--- src/rtl/cpu_types_pkg.sv ---
// Shared types and constants for the instruction memory model.
//   word_t         - 32-bit machine word
//   imem_state_t   - access FSM states (IDLE, WAIT, DONE)
//   HALT_WORD      - word returned for unlisted or illegal locations
//   IMEM_INIT      - power-on program image, word 0 upward
//   imem_init_word - reset value of word idx (image, else HALT_WORD)
package cpu_types_pkg;

    typedef logic [31:0] word_t;

    typedef enum logic [1:0] {
        IDLE = 2'd0,
        WAIT = 2'd1,
        DONE = 2'd2
    } imem_state_t;

    localparam word_t HALT_WORD = 32'hFFFF_FFFF;

    localparam int IMEM_INIT_N = 8;
    localparam word_t IMEM_INIT [IMEM_INIT_N] = '{
        32'h0000_0013, 32'h0010_0093, 32'h0020_0113, 32'h0030_8193,
        32'h0041_0213, 32'h0051_82B3, 32'h4062_8333, 32'h0000_006F
    };

    function automatic word_t imem_init_word(input int idx);
        word_t w;
        w = HALT_WORD;
        for (int k = 0; k < IMEM_INIT_N; k++) begin
            if (idx == k) w = IMEM_INIT[k];
        end
        return w;
    endfunction

endpackage

--- src/rtl/latency_imem_wait_counter.sv ---
// Loadable down-counter used to time the access latency.
//   clk_i, rst_ni - clock, async active-low reset (counter clears to 0)
//   load_i, val_i - load val_i (has priority over decrement)
//   dec_i         - decrement by one, saturating at zero
//   cnt_o, zero_o - current count and count==0 flag
module wait_counter #(
    parameter int WIDTH = 4
) (
    input  logic             clk_i,
    input  logic             rst_ni,
    input  logic             load_i,
    input  logic             dec_i,
    input  logic [WIDTH-1:0] val_i,
    output logic [WIDTH-1:0] cnt_o,
    output logic             zero_o
);

    logic [WIDTH-1:0] cnt_q;

    always_ff @(posedge clk_i or negedge rst_ni) begin
        if (!rst_ni) begin
            cnt_q <= '0;
        end else if (load_i) begin
            cnt_q <= val_i;
        end else if (dec_i && (cnt_q != '0)) begin
            cnt_q <= cnt_q - WIDTH'(1);
        end
    end

    assign cnt_o  = cnt_q;
    assign zero_o = (cnt_q == '0);

endmodule

--- src/rtl/latency_imem.sv ---
// Fixed-latency instruction memory with a program-load write port.
// A request held on iREN is answered LAT+1 cycles after acceptance with a
// one-cycle ihit; iload/ierr are valid in that cycle and iload holds its
// value afterwards. Misaligned or out-of-range addresses return HALT_WORD
// with ierr=1.
//   CLK, nRST                        - clock, async active-low reset
//   iREN, iaddr                      - read request / byte address
//   ihit, iload, ierr                - response
//   pload_en, pload_addr, pload_data - word write port, usable any time
// Build option: define LATENCY_IMEM_BUF_EN to add a one-entry buffer of the
// last good completed access that answers a repeat request in the same cycle.
module latency_imem
    import cpu_types_pkg::*;
#(
    parameter int LAT   = 2,
    parameter int DEPTH = 16
) (
    input  logic                     CLK,
    input  logic                     nRST,
    input  logic                     iREN,
    input  logic [31:0]              iaddr,
    output logic                     ihit,
    output logic [31:0]              iload,
    output logic                     ierr,
    input  logic                     pload_en,
    input  logic [$clog2(DEPTH)-1:0] pload_addr,
    input  logic [31:0]              pload_data
);

    localparam int AW = $clog2(DEPTH);
    localparam int CW = 4;

    imem_state_t   state_q;
    word_t         addr_q;
    word_t         iload_q, iload_d;
    word_t         mem_q [DEPTH];
    logic [AW-1:0] idx;
    logic          bad;
    word_t         rd_word;
    logic [CW-1:0] cnt;
    logic          cnt_zero, cnt_last;
    logic          cnt_load, cnt_dec;
    logic          addr_chg;

    // Decode of the latched address; the array is read combinationally in
    // DONE so any write landing before DONE is seen, while a write in the
    // DONE cycle itself only takes effect after the hit.
    assign idx     = addr_q[AW+1:2];
    assign bad     = (addr_q[1:0] != 2'b00) || (|addr_q[31:AW+2]);
    assign rd_word = bad ? HALT_WORD : mem_q[idx];

    logic  buf_hit;
    word_t hit_word;

`ifdef LATENCY_IMEM_BUF_EN
    logic  buf_vld_q;
    word_t buf_addr_q, buf_data_q;
    logic  buf_set, buf_kill;

    assign buf_hit  = (state_q == IDLE) && iREN && buf_vld_q && (iaddr == buf_addr_q);
    assign hit_word = buf_hit ? buf_data_q : rd_word;
    assign buf_set  = (state_q == DONE) && !bad;
    // Compare against the entry being written this cycle if there is one,
    // so a load into the word completing right now also invalidates it.
    assign buf_kill = pload_en && (pload_addr == (buf_set ? idx : buf_addr_q[AW+1:2]));

    always_ff @(posedge CLK or negedge nRST) begin
        if (!nRST) begin
            buf_vld_q  <= 1'b0;
            buf_addr_q <= '0;
            buf_data_q <= '0;
        end else begin
            if (buf_set) begin
                buf_addr_q <= addr_q;
                buf_data_q <= rd_word;
            end
            if (buf_kill)     buf_vld_q <= 1'b0;
            else if (buf_set) buf_vld_q <= 1'b1;
        end
    end
`else
    assign buf_hit  = 1'b0;
    assign hit_word = rd_word;
`endif

    // Wait counter: loaded on acceptance and on an address change in WAIT.
    assign addr_chg = (iaddr != addr_q);
    assign cnt_load = ((state_q == IDLE) && iREN && !buf_hit) ||
                      ((state_q == WAIT) && iREN && addr_chg);
    assign cnt_dec  = (state_q == WAIT);
    assign cnt_last = (cnt == CW'(1)) || cnt_zero;

    wait_counter #(.WIDTH(CW)) u_cnt (
        .clk_i  (CLK),
        .rst_ni (nRST),
        .load_i (cnt_load),
        .dec_i  (cnt_dec),
        .val_i  (CW'(LAT)),
        .cnt_o  (cnt),
        .zero_o (cnt_zero)
    );

    always_ff @(posedge CLK or negedge nRST) begin
        if (!nRST) begin
            state_q <= IDLE;
            addr_q  <= '0;
        end else begin
            case (state_q)
                IDLE: begin
                    if (iREN && !buf_hit) begin
                        addr_q  <= iaddr;
                        state_q <= (LAT == 0) ? DONE : WAIT;
                    end
                end
                WAIT: begin
                    if (!iREN) begin
                        state_q <= IDLE;
                    end else if (addr_chg) begin
                        addr_q <= iaddr;
                    end else if (cnt_last) begin
                        state_q <= DONE;
                    end
                end
                DONE:    state_q <= IDLE;
                default: state_q <= IDLE;
            endcase
        end
    end

    // Response outputs; iload_q keeps the last delivered word between hits.
    assign ihit    = (state_q == DONE) || buf_hit;
    assign ierr    = (state_q == DONE) && bad;
    assign iload   = ihit ? hit_word : iload_q;
    assign iload_d = ihit ? hit_word : iload_q;

    always_ff @(posedge CLK or negedge nRST) begin
        if (!nRST) iload_q <= '0;
        else       iload_q <= iload_d;
    end

    always_ff @(posedge CLK or negedge nRST) begin
        if (!nRST) begin
            for (int i = 0; i < DEPTH; i++) mem_q[i] <= imem_init_word(i);
        end else if (pload_en) begin
            mem_q[pload_addr] <= pload_data;
        end
    end

endmodule

--- config.mk ---
export PLATFORM = asap7
export DESIGN_NAME = latency_imem
export DESIGN_NICKNAME = d
export VERILOG_FILES = /design/src/rtl/cpu_types_pkg.sv /design/src/rtl/latency_imem_wait_counter.sv /design/src/rtl/latency_imem.sv
export SDC_FILE = /design/constraint.sdc
export NUM_CORES = 1
export LEC_CHECK = 0
export BUFFER_PORTS_ARGS = -buffer_cell BUFx4_ASAP7_75t_R
export CORE_MARGIN = 1
export CORE_UTILIZATION = 50
export CORNER = TC
export CTS_BUF_LIST = BUFx4_ASAP7_75t_R BUFx8_ASAP7_75t_R
export CTS_CLUSTER_SIZE = 16
export DETAILED_ROUTE_END_ITERATION = 12
export PLACE_DENSITY = 0.69
export SYNTH_ARGS = -nofsm -noshare
export SYNTH_HDL_FRONTEND = slang
export SYNTH_HIERARCHICAL = 1
export SYNTH_MINIMUM_KEEP_SIZE = 0
export SYNTH_SLANG_ARGS = --single-unit
--- constraint.sdc ---
# times in ps, capacitances in fF
create_clock -name CLK -period 420 [get_ports CLK]
set_input_delay 63 -clock CLK [delete_from_list [all_inputs] [get_ports CLK]]
set_output_delay 63 -clock CLK [all_outputs]
set_load 5 [all_outputs]
# ---- After elaboration in Yosys (flattened, before gate mapping)
# Cells that the tools add are included.
dict set report classes {
  muxes 19
  n_eq_ne 9
  bitwise 2
  order_cmp 3
  n_addsub 1
  n_reduce_logical 18
}
# cell count
set op_table {}
lappend op_table {{bitwise mux 512 bit} 1}
lappend op_table {{2-to-1 mux 32 bit} 8}
lappend op_table {{binary-select mux 32 bit (select 4 bit)} 1}
lappend op_table {{demux 32 bit (select 4 bit)} 1}
lappend op_table {{one-hot mux 32 bit (2 select lines)} 1}
lappend op_table {{!= test 32 bit} 1}
lappend op_table {{OR reduction 26 bit} 1}
lappend op_table {{>= comparator 5 bit (second input constant)} 2}
lappend op_table {{NOT 4 -> 5 bit} 2}
lappend op_table {{2-to-1 mux 2 bit} 4}
lappend op_table {{2-to-1 mux 4 bit} 2}
lappend op_table {{logical AND 1 bit} 6}
lappend op_table {{!= test 2 bit (second input constant)} 3}
lappend op_table {{!= test 3 bit (second input constant)} 2}
lappend op_table {{nonzero test 2 bit} 3}
lappend op_table {{less-than comparator 5 x 1 -> 1 bit (second input constant)} 1}
lappend op_table {{== test 4 x 1 -> 1 bit (second input constant)} 1}
lappend op_table {{logical NOT 4 bit} 1}
lappend op_table {{one-hot mux 2 bit (2 select lines)} 1}
lappend op_table {{AND reduction 4 bit} 1}
lappend op_table {{nonzero test 4 bit} 1}
lappend op_table {{subtractor 4 x 1 -> 4 bit (second input constant)} 1}
lappend op_table {{logical OR 1 bit} 3}
lappend op_table {{AND reduction 3 bit} 1}
lappend op_table {{other kinds (3)} 3}
dict set report totals {
  elab_cells 72
  reg_bits 582
}

# ---- Depth between registers and ports, before layout
# Gate-level depths: netlist of the first run.
dict set report logic_depth {
  word_depth 6
  mapped_depth 10
}

# ---- Hierarchy
# The synthesis of the first run kept the hierarchy.
# module cells_per_inst instances area_each_um2 seq_area_each_um2
set modules_own_cells {}
lappend modules_own_cells {latency_imem 3039 1 440.812 219.108}
lappend modules_own_cells {wait_counter 28 1 3.878 1.516}

# ---- Worst setup path after synthesis of the first run
# Ideal clock, no wire load.
dict set report synth_path {
  kind {register to register}
  from {register addr_q[2]}
  to {register u_cnt.cnt_q[1], in the netlist u_cnt/cnt_o[1]}
  path_stages_with_launch 11
  n_path_buf 2
  slack_ps 68.2
  synth_period_minus_slack_ps 351.8
  required_time_ps 397.8
  arrival_ps 329.6
  path_cell_list {DFFASRHQNx1 BUFx4f XOR2x2 AND4x1 AND4x1 AO31x2 BUFx2 INVx1 INVx1 OA31x2 AO32x1}
}
dict set report synth_between {
  elab_chain_len 4
  word_cells_on_any_way 5
  cone_classes {eq/ne: 1; mux: 1; reduce/logical: 3}
}
# element line
set synth_lines {}
lappend synth_lines {{start: declaration} latency_imem.sv:34} ;# word_t addr_q;
lappend synth_lines {{start signal: assignment} latency_imem.sv:111} ;# addr_q <= iaddr;
lappend synth_lines {{start signal: assignment} latency_imem.sv:119} ;# addr_q <= iaddr;
lappend synth_lines {{!= test 32 bit (*)} latency_imem.sv:87} ;# assign addr_chg = (iaddr != addr_q);
lappend synth_lines {{logical AND 1 bit (*)} latency_imem.sv:89} ;# ((state_q == WAIT) && iREN && addr_chg);
lappend synth_lines {{logical OR 1 bit (*)} latency_imem.sv:88} ;# assign cnt_load = ((state_q == IDLE) && iREN && !buf_hit) ||
lappend synth_lines {{named net cnt_load} latency_imem.sv:42} ;# logic cnt_load, cnt_dec;
lappend synth_lines {{2-to-1 mux 4 bit or nonzero test 2 bit (tied branches)} --}
lappend synth_lines {{end signal: assignment} latency_imem_wait_counter.sv:24} ;# cnt_q <= val_i;
lappend synth_lines {{end signal: assignment} latency_imem_wait_counter.sv:26} ;# cnt_q <= cnt_q - WIDTH'(1);
lappend synth_lines {{end: declaration} latency_imem_wait_counter.sv:18} ;# logic [WIDTH-1:0] cnt_q;
# The timed path passes the listed nets; every way through them passes the cells marked *.
# A chain may end at the register's enable or synchronous reset.

# ---- Worst setup path in the final report of the first run
dict set report layout_path {
  from {register addr_q[2]}
  to {output iload[0]}
}
dict set report layout_between {
  elab_chain_len 6
}
# element line
set layout_lines {}
lappend layout_lines {{NOT 4 -> 5 bit (not written as such)} latency_imem.sv:50} ;# assign rd_word = bad ? HALT_WORD : mem_q[idx];
lappend layout_lines {{binary-select mux 32 bit (select 4 bit)} latency_imem.sv:50}
lappend layout_lines {{2-to-1 mux 32 bit (not written as such) (2 in series)} latency_imem.sv:50}
lappend layout_lines {{2-to-1 mux 32 bit} latency_imem.sv:50}
lappend layout_lines {{2-to-1 mux 32 bit} --}
lappend layout_lines {{end: declaration} latency_imem.sv:23} ;# output logic [31:0] iload,
# Every way passes these cells. The select of a mux whose other input is x is not followed.

==> results of run 1 <==
-- worst max-delay path, cell delays in order (launching register included) --
cell	delay (ps)
DFFASRHQNx1	60
BUFx6f	28
BUFx16f	25
BUFx12f	24
BUFx12f	18
NAND2x1	9
OA211x2	36
OR3x1	30
OA211x2	37
OA31x2	31
BUFx6f	23
-- per-stage QoR --
| stage | power, uW | area [sq um] |
|---|---|---|
| 3_5_place_dp | 4510 | 481 |
| 3_3_place_gp | 4500 | 481 |
| 5_1_grt | 6350 | 513 |
| 2_1_floorplan | 4190 | 470 |
| 6_report | 6150 | 513 |
| 4_1_cts | 6120 | 511 |
-- cells in the final DEF (no fill, tap or decap), types with 18 or more instances in the layout --
cell type    synthesis  final
NAND2x1            229    225
BUFx4                0    112
AND2x2              69     68
AO32x1              32     32
XNOR2x2             29     29
DFFASRHQNx1        582    582
BUFx12f              0     22
XOR2x2              32     32
OAI21x1             64     64
OA31x2              34     34
AO21x1             577    577
OR3x1               68     68
OA211x2            257    257
AND4x1              18     18
BUFx3               15     35
BUFx6f               5     67
NOR2x1             515    515
BUFx8                0     96
BUFx2              250     29
INVx1              241    238
TIEHIx1              2    583
-- synthesized netlist by cell type (all sizes together) (5+ instances only) --
cell type and count:
XNOR2 32, DFFASRHQN 582, BUF 271, NAND2 229, AND4 19, AO32 32
XOR2 32, OA211 257, OAI21 64, AND5 5, OR4 14, NOR2 515
INV 242, AND2 69, OA31 34, AND3 10, AO21 577, OR3 69
-- cells by family (layout without fill, tap and decap cells) --
| family | after synthesis | in the layout | share of synthesized area [%] |
|---|---|---|---|
| AND/OR/NAND/NOR | 933 | 933 | 18.5 |
| AO/OA/AOI/OAI | 972 | 972 | 22.6 |
| other | 3 | 586 | 0.0295 |
| XOR/XNOR | 64 | 64 | 2.32 |
| flip-flops | 582 | 582 | 49.6 |
| buffers and inverters | 513 | 635 | 6.97 |
-- layer usage --
metal | wire, um | vias to the layer above | track usage (%)
M4 | 1260 | 221 | 1.97
M6 | 0 | 2 | 0
M3 | 5260 | 2113 | 26.0
M1 | - | 10900 | -
M5 | 285 | 6 | 2.71
M7 | 0 | - | 0.0165
M2 | 3620 | 17500 | 29.6
-- sequential cells by signal (all words and copies together) (netlist names) --
| name | cells |
|---|---|
| addr_q | 32 |
| iload_q | 32 |
| mem_q | 512 |
| state_q | 2 |
| u_cnt/cnt_o | 4 |
-- worst max-delay path by stage --
stage                     endpoint  slack, ps  cells after the start
floorplan           u_cnt/cnt_o[1]         68                     10
global placement         iload[26]         21                      6
detailed placement       iload[25]         18                      6
CTS                      iload[13]        -65                      9
global route             iload[23]        -82                      8
finish                    iload[0]        -65                     10
-- final cells by class --
class	count	area [sq um]
clock inverters	6	0.394
multi-input cells	1969	193
clock buffers	121	19.2
inverters	242	10.7
repair buffers	266	35.7
well taps	276	8.05
fillers	4619	370
flip-flops and latches	582	221
tie cells	586	25.6
-- power groups by stage --
stage | sequential [uW] | combinational [uW] | clock, uW
after detailed placement | 2370 | 2140 | 0
after CTS | 2350 | 2300 | 1470
after global placement | 2380 | 2120 | 0
final | 2350 | 2340 | 1460
after floorplan | 2330 | 1850 | 0
after global routing | 2370 | 2450 | 1530
-- timing repair --
action	4_1_cts	5_1_grt
setup endpoints to repair	32	32
gates resized for setup	98	27
setup buffers	14	3
hold buffers	29	0
pin swaps	25	11
gates cloned	17	6
hold endpoints to repair	56	0
==> out/results.ini, run 1 <==
[sta]
fmax_mhz = 2060
period_minus_slack_ps = 485
setup_tns_ps = -1795
slew_violations = 0
setup_viol = 32
skew_ps = 5.40
setup_slack_ps = -65.3
slew_headroom_pct = 22.0
min_period_over_period_pct = 116
fin_hold_ws_ps = 6.57
tightestPinTransition_ps = 250
hold_viol = 0
rsz0062_at_grt = true

[logic_synthesis]
syn_area_sq_um = 445
synth.top_cell.area_share_pct = 49.6
ys_seq_area_share_pct = 49.6
synth_warnings = 33
syn_inst = 3067
ys_async_sr_fraction_pct = 100
synth_area_leaders = DFFASRHQNx1, AO21x1, NOR2x1, OA211x2, NAND2x1
synth_largest_area_cell = DFFASRHQNx1
syn_avg_cell_area_sq_um = 0.145
ys_ff_latch = 582
synth_ff_type = DFFASRHQNx1
ys_types = 36

[cells_and_area]
area_delta_synth_final_pct = 15.5
final_nets = 3791
stdcell_count = 4048
diodes = 0
drive_gt1_share_pct = 22.0
final_util_pct = 58.1

[floorplan]
dieArea_sq_um = 1010
num_rows = 110
die_x_um = 31.8
io_pins = 106
die_h_um = 31.8
core_region_area_sq_um = 884
initial_core_util_pct = 50.3

[setup_path]
start_kind = register
end_kind = output port
startpoint = addr_q[2]
reg2reg_slack_ps = 24
path_class = register to output port
rr_endpoint = u_cnt/cnt_o[1]
r2r_start = addr_q[2]
crit_fanout = 7
required_ps = 357
critPathArrivalTime_ps = 422
reg2reg_depth = 11

[pwr]
power.density_nw_per_um2 = 12000
cell_internal_pwr_uw = 4170
power_frac_comb_pct = 38.1
pwr-share-clk_pct = 23.7
swShare_pct = 32.3
p_leak_uw = 0.333
pwr-share-seq_pct = 38.2
switching_power_uw = 1990
ir_drop_v = 0.00346

[placed_design]
dpl.hpwl_um = 5590
globalplace.congestion = 0.559
post-place-ws_ps = 18.2
place_inst = 3853
port_buffers = 105

[clock_tree]
htreeDepth = 3
cts_tree = built
cts_root_buf = BUFx8
cts_buffers = 72
clockBufferDepth = 3
clk_latency_ps = 91
cts_sinks = 582
clkTransAtPathRegs_ps = 15

[detailed_routing]
vias_per_cell = 7.61
post-route-drc-count = 0
num_vias = 30800
dr.pass1.iters = 4
antenna_left = 0
drt-wirelength-per-cell_um = 2.58
wirelength_um = 10400
dr.first_iter.drc_count = 811

[grt]
grt_first_pass_wirelength_um = 15600
grt_pass1_vias = 27400
grt_max_degree = 71
grt_usage_pct = 12.3
grt.overflow.total = 0

[job]
drv_cap = 0

[status]
violations = setup timing
outcome = finished with violations

[worst_hold_path]
hold_path_class = input port to asynchronous set/reset pin

Power figures use the tool's default switching activity.
==> run 2, diff against run 1 <==
- ABC_AREA: default -> 1
- CTS_BUF_LIST: BUFx4_ASAP7_75t_R BUFx8_ASAP7_75t_R -> BUFx2_ASAP7_75t_R
==> run 2 against run 1 <==
  * Critical endpoint is now iload[30]
  * Synthesized area up 0.59%
  * First-iteration DRC count down 12%
  * Sequential share of layout area down 1.0 points
  * Largest cell class unchanged
  * Sequential cell count unchanged
  * The flow still finishes with violations (setup timing)
  * Clock skew up 8.4 ps
  * Design area up 2.4%
==> out/results.ini, run 2 <==
[sta]
slew_violations = 0  ; unchanged
setup_slack_ps = -84.9  ; -19.6 ps
rsz0062_at_grt = true
slew_headroom_pct = 34.6  ; +13 points
min_period_over_period_pct = 120  ; +4.7 points
hold_viol = 0  ; unchanged
period_minus_slack_ps = 505  ; +19.6 ps
skew_ps = 13.8  ; +8.40 ps
tightestPinTransition_ps = 209  ; -40.5 ps
fmax_mhz = 1980  ; -3.9%
setup_viol = 32  ; unchanged

[cells_and_area]
final_cell_mix = AO21x1, NOR2x1, TIEHIx1
mostFrequentLayoutCell = AO21x1
largestRegisters = mem_q (512), addr_q (32), iload_q (32)
fillers = 4636  ; +0.37%
final_nets = 4012  ; +5.8%
ff_latch_area_sq_um = 221  ; unchanged
largest_reg_flops = 512  ; unchanged
top_register = mem_q
finalInstanceArea_sq_um = 526  ; +2.4%
multi_input_area_sq_um = 202  ; +4.7%
drive_gt1_share_pct = 21.0  ; -1.0 points
area_delta_synth_final_pct = 17.6
diodes = 0  ; unchanged

[floorplan]
num_rows = 110  ; unchanged
io_pins = 106  ; unchanged
die_h_um = 31.9  ; +0.28%
core_region_area_sq_um = 887  ; +0.36%
die_x_um = 31.9  ; +0.28%
dieArea_sq_um = 1020  ; +0.55%
initial_core_util_pct = 50.4  ; +0.11 points

[logic_synthesis]
syn_inst = 3042  ; -0.82%
ys_ff_latch = 582  ; unchanged
synth_compound_area_share_pct = 26.5  ; +4.0 points
synth_largest_area_cell = DFFASRHQNx1
synthXorXnorAreaFrac_pct = 1.73  ; -0.59 points
post-synth-top-count-cell = AO21x1
synth_adder_area_share_pct = 0  ; unchanged
syn_area_sq_um = 447  ; +0.59%
synth_ff_type = DFFASRHQNx1
synthSimpleGateAreaFrac_pct = 17.0  ; -1.5 points
ys_types = 30  ; -17%
syn_avg_cell_area_sq_um = 0.147  ; +1.4%
synth_warnings = 33  ; unchanged
ys_seq_area_share_pct = 49.3  ; -0.29 points
synth_area_leaders = DFFASRHQNx1, AO21x1, NOR2x1, BUFx2, AOI21x1
synth_comb_area_leader = compound AO/OA/AOI/OAI gates
ys_async_sr_fraction_pct = 100  ; unchanged
ys_top_cells_by_count = AO21x1, NOR2x1, DFFASRHQNx1, BUFx2, AOI21x1
synth.top_cell.area_share_pct = 49.3  ; -0.29 points

[grt]
grt_pass1_vias = 28200  ; +3.1%
grt.overflow.total = 0  ; unchanged
grt_first_pass_wirelength_um = 16800  ; +7.8%
grt_usage_pct = 13.3  ; +0.99 points
grt_max_degree = 87  ; +23%

[setup_path]
worst-path-stages = 12  ; +2
r2r_start = addr_q[3]
startpoint = addr_q[2]
reg2reg_slack_ps = 10  ; -14 ps
start_kind = register
rr_endpoint = addr_q[31]
worst-path-buf-inv = 5  ; unchanged
path_class = register to output port
slowest_stage = DFFASRHQNx1
cp_top_family = buffers and inverters
critPathArrivalTime_ps = 442  ; +20 ps
cp_slowest_stage_delay_ps = 62  ; +2 ps
crit_path_end = iload[30]
crit_fanout = 14  ; +7
required_ps = 357  ; about the same
reg2reg_depth = 14  ; +3
end_kind = output port
critical_path.cell_chain = BUFx6f > INVx13 > BUFx12f > BUFx12f > AO21x1 > AO21x1 > NAND2x1 > OAI21x1 > NOR2x1 > NOR2x1 > AOI21x1 > BUFx6f

[detailed_routing]
vias_per_cell = 7.66  ; +0.60%
dr.max_layer_used = M5
num_vias = 32900  ; +6.7%
post-route-drc-count = 0  ; unchanged
wl_m2_um = 3870  ; +6.9%
dr_wl_m3_um = 5550  ; +5.4%
wirelength_um = 11400  ; +9.7%
dr.first_iter.drc_count = 716  ; -12%
dr.pass1.iters = 4  ; unchanged
drt-wirelength-per-cell_um = 2.66  ; +3.4%
wl_m4_um = 1810  ; +44%
antenna_left = 0  ; unchanged

[pwr]
ir_drop_v = 0.00580  ; +67%
power.density_nw_per_um2 = 13900  ; +16%
p_leak_uw = 0.338  ; +1.5%

[placed_design]
post-place-ws_ps = 25.3  ; +7.14 ps
place_area_sq_um = 483  ; +0.38%
globalplace.congestion = 0.561  ; +0.39%
port_buffers = 105  ; unchanged
dpl.hpwl_um = 6100  ; +9.1%

[status]
violations = setup timing
outcome = finished with violations

[clock_tree]
cts_root_buf = BUFx2
clk_latency_ps = 128  ; +37 ps
htreeDepth = 3  ; unchanged
clkTransAtPathRegs_ps = 28  ; +13 ps
cts_buffers = 103  ; +43%
cts_sinks = 582  ; unchanged
clockBufferDepth = 3  ; unchanged
cts_tree = built

[worst_hold_path]
hold_path_class = input port to register

[job]
drv_cap = 0  ; unchanged

run 2: worst register-to-register path, delay by kind of cell (launching register included):
kind,cells,stage delay [ps]
AOI/OAI and AO/OA,2,51
xor gates and xnor gates,1,31
buffers and inverters,6,169
DFF,1,68
and+or+nand+nor,5,67
run 2: how the worst min path moves through the flow:
stage	from	to	slack [ps]	depth (start not counted)
6_report	pload_addr[2]	mem_q[318]	17	3
5_1_grt	iaddr[24]	addr_q[24]	1	6
4_1_cts	iaddr[14]	addr_q[14]	0.08	6
3_5_place_dp	state_q[0]	state_q[0]	65	1
3_3_place_gp	state_q[0]	state_q[0]	65	1
2_1_floorplan	nRST	mem_q[0]	36	0
run 2: power breakdown:
part / switching, uW / internal [uW]
clock network: 636 / 361
registers: 342 / 2060
logic: 1970 / 1930
total: 2940 / 4360
run 2: area by class of cell:
| class | count | share of cell area [%] |
|---|---|---|
| flip-flops and latches | 582 | 42.0 |
| clock buffers | 144 | 2.00 |
| well taps | 276 | 1.53 |
| repair inverters | 2 | 0.0416 |
| clock inverters | 39 | 0.449 |
| inverters | 54 | 0.524 |
| multi-input cells | 2126 | 38.5 |
| tie cells | 586 | 4.87 |
| repair buffers | 485 | 10.1 |
run 2: cells by family after synthesis:
group | after synthesis
compound gates | 1261
simple gates | 817
flops | 582
buf+inv | 331
xor+xnor | 48
other cells | 3
run 2: what timing repair did:
item | 4_1_cts | 5_1_grt
gates resized for setup | 152 | 12
endpoints found under the setup margin | 32 | 48
pin swaps | 44 | 32
endpoints found under the hold margin | 809 | 28
cloned | 23 | 5
setup buffers | 42 | 17
hold buffers | 168 | 27
run 2: stage by stage:
step                std cells  total power (uW)  hold slack [ps]  setup TNS [ps]  utilization, %
floorplan                3625              5290             36.3               0               -
global placement         3829              5780             64.8               0            54.5
detailed placement       3829              5790             65.0               0            54.5
CTS                      4245              7190           0.0796           -2529            58.7
global route             4294              7540             1.40           -3334            59.3
finish                   4294              7300             16.8           -2428            59.3
run 2: layer usage:
metal | global-route usage [%] | vias up
M1 | - | 11400
M3 | 26.4 | 2646
M4 | 3.19 | 196
M5 | 1.73 | 0
M6 | 0 | 0
M2 | 34.1 | 18600
M7 | 0 | -
==> run 3, diff against run 2 <==
==> constraint.sdc (replaced) <==
# times in ps, capacitances in fF
create_clock -name CLK -period 420 [get_ports CLK]
set_input_delay 42 -clock CLK [delete_from_list [all_inputs] [get_ports CLK]]
set_output_delay 42 -clock CLK [all_outputs]
set_load 5 [all_outputs]
==> run 3 against run 2 <==
  * The flow still finishes with violations (setup timing)
  * Clock power is 4.0% lower
  * Largest cell class unchanged
  * Sequential power is essentially flat
  * First-iteration DRC count up 12%
  * Critical endpoint is now iload[12]
  * Largest power group unchanged
  * Fmax increased by 5.2%
  * Via count grew 0.57%
  * Final cell count is 1.4% higher
==> out/results.ini, run 3 (same netlist as run 2, synthesis figures left out) <==
[sta]
fmax_mhz = 2080  ; +5.2%
min_period_over_period_pct = 114  ; -5.9 points
setup_viol = 39  ; +22%
rsz0062_at_grt = true
skew_ps = 14.8  ; +1.01 ps
slew_violations = 0  ; unchanged
tightestPinTransition_ps = 263  ; +53.4 ps
setup_tns_ps = -1654  ; +774 ps
hold_viol = 0  ; unchanged
setup_slack_ps = -60.2  ; +24.8 ps
period_minus_slack_ps = 480  ; -24.8 ps
slew_headroom_pct = 18.0  ; -17 points

[placed_design]
globalplace.congestion = 0.553  ; -1.4%
dpl.hpwl_um = 5950  ; -2.4%
port_buffers = 105  ; unchanged
place_inst = 3811  ; -0.47%
place_area_sq_um = 481  ; -0.45%

[grt]
grt_first_pass_wirelength_um = 16700  ; -1.2%
grt_pass1_vias = 28700  ; +1.8%
grt.overflow.total = 0  ; unchanged
grt_usage_pct = 13.0  ; -0.26 points
grtUsagem4_pct = 2.78  ; -0.41 points
grt_max_degree = 87  ; unchanged
use_m3_pct = 26.2  ; -0.26 points
grt_busiest_layer = M2
gr-usage-m2_pct = 33.1  ; -1.0 points

[cells_and_area]
final_nets = 4090  ; +1.9%
multi_input_area_sq_um = 202  ; about the same
largest_reg_flops = 512  ; unchanged
stdcell_count = 4353  ; +1.4%
mostFrequentLayoutCell = AO21x1
area_delta_synth_final_pct = 18.4
fillers = 4554  ; -1.8%
top_register = mem_q
final_util_pct = 59.7  ; +0.43 points
diodes = 0  ; unchanged
largestRegisters = mem_q (512), addr_q (32), iload_q (32)
drive_gt1_share_pct = 22.1  ; +1.1 points
final_cell_mix = AO21x1, NOR2x1, TIEHIx1
finalInstanceArea_sq_um = 530  ; +0.72%
ff_latch_area_sq_um = 221  ; unchanged

[detailed_routing]
num_vias = 33100  ; +0.57%
vias_per_cell = 7.60  ; -0.79%
wl_m4_um = 1700  ; -6.5%
post-route-drc-count = 0  ; unchanged
dr.pass1.iters = 5  ; +1
dr_wl_m3_um = 5460  ; -1.6%
dr.first_iter.drc_count = 804  ; +12%
wl_m2_um = 3860  ; -0.18%
antenna_left = 0  ; unchanged
drt-wirelength-per-cell_um = 2.59  ; -2.7%
wirelength_um = 11300  ; -1.4%

[setup_path]
path_class = register to output port
required_ps = 378  ; +21 ps
critPathArrivalTime_ps = 438  ; -4 ps
start_kind = register
startpoint = addr_q[3]
crit_fanout = 46  ; +32
r2r_start = addr_q[2]
end_kind = output port

[clock_tree]
cts_buffers = 102  ; -0.97%
clockBufferDepth = 3  ; unchanged
cts_tree = built
cts_root_buf = BUFx2
htreeDepth = 3  ; unchanged
cts_sinks = 582  ; unchanged
clk_latency_ps = 126  ; -2 ps
clkTransAtPathRegs_ps = 27  ; about the same

[floorplan]
num_rows = 110  ; unchanged
die_h_um = 31.9  ; unchanged
io_pins = 106  ; unchanged
core_region_area_sq_um = 887  ; unchanged
initial_core_util_pct = 50.4  ; unchanged
die_x_um = 31.9  ; unchanged
dieArea_sq_um = 1020  ; unchanged

[pwr]
ir_drop_v = 0.00564  ; -2.8%
power.density_nw_per_um2 = 13700  ; -0.97%
power.total_uw = 7280  ; -0.25%
p_leak_uw = 0.340  ; +0.74%

[worst_hold_path]
min_from = pload_data[30]
hold_path_class = input port to register

[status]
violations = setup timing
outcome = finished with violations

[job]
drv_cap = 0  ; unchanged

## run 3: cell count changes in the layout (fill, tap and decap cells not counted), sizes merged
cell,delta
BUF,+86
INV,-27
## run 3: stage by stage
step                      hold slack (ps)  setup slack [ps]
after global routing                0.276             -86.4
final                                16.6             -60.2
after detailed placement             47.3              19.7
after floorplan                      15.3              69.3
after global placement               47.9              18.9
after CTS                           0.207             -62.4
## run 3: path summary, 6_finish.rpt
check / to / slack (ps) / depth (start not counted)
max: iload[12] / -60 / 10
min: mem_q[94] / 17 / 5
max reg2reg: addr_q[15] / -4 / 16
min reg2reg: state_q[0] / 65 / 1
max in group asynchronous: mem_q[91] / 145 / 6
min in group asynchronous: mem_q[485] / 22 / 5
## run 3: cell type report
type                    count  share of cell area, %
flip-flops and latches    582                   41.7
multi-input cells        2126                   38.2
repair buffers            563                   10.9
tie cells                 586                   4.84
clock buffers             152                   2.09
well taps                 276                   1.52
inverters                  54                  0.520
clock inverters            11                  0.138
repair inverters            3                 0.0688
## run 3: what timing repair did
action                                  4_1_cts  5_1_grt
gates cloned                                 21        6
setup buffers                                38       19
endpoints found under the hold margin      1079       56
gates resized for setup                     139       50
hold buffers                                266       29
pin swaps                                    40       48
endpoints found under the setup margin       32       32
## run 3: metal layers
metal  part of all wire (%)  vias to the layer above
M1                        -                    11600
M2                       34                    18500
M3                       48                     2718
M4                       15                      252
M5                      2.3                        0
M6                        0                        0
M7                        0                        -
## run 3: report_power, final
group	switching [uW]	internal, uW	leakage, uW
logic	1970	1950	0.226
registers	337	2060	0.103
clock network	594	364	0.0111
## run 3: worst max-delay path: stages, from the launching register on
cell and delay (ps):
DFFASRHQNx1 68, BUFx3 28, BUFx10 30, AO21x1 33, AO21x1 24, NAND2x1 14
OAI21x1 11, NOR2x1 18, NOR2x1 15, AOI21x1 26, BUFx6f 26
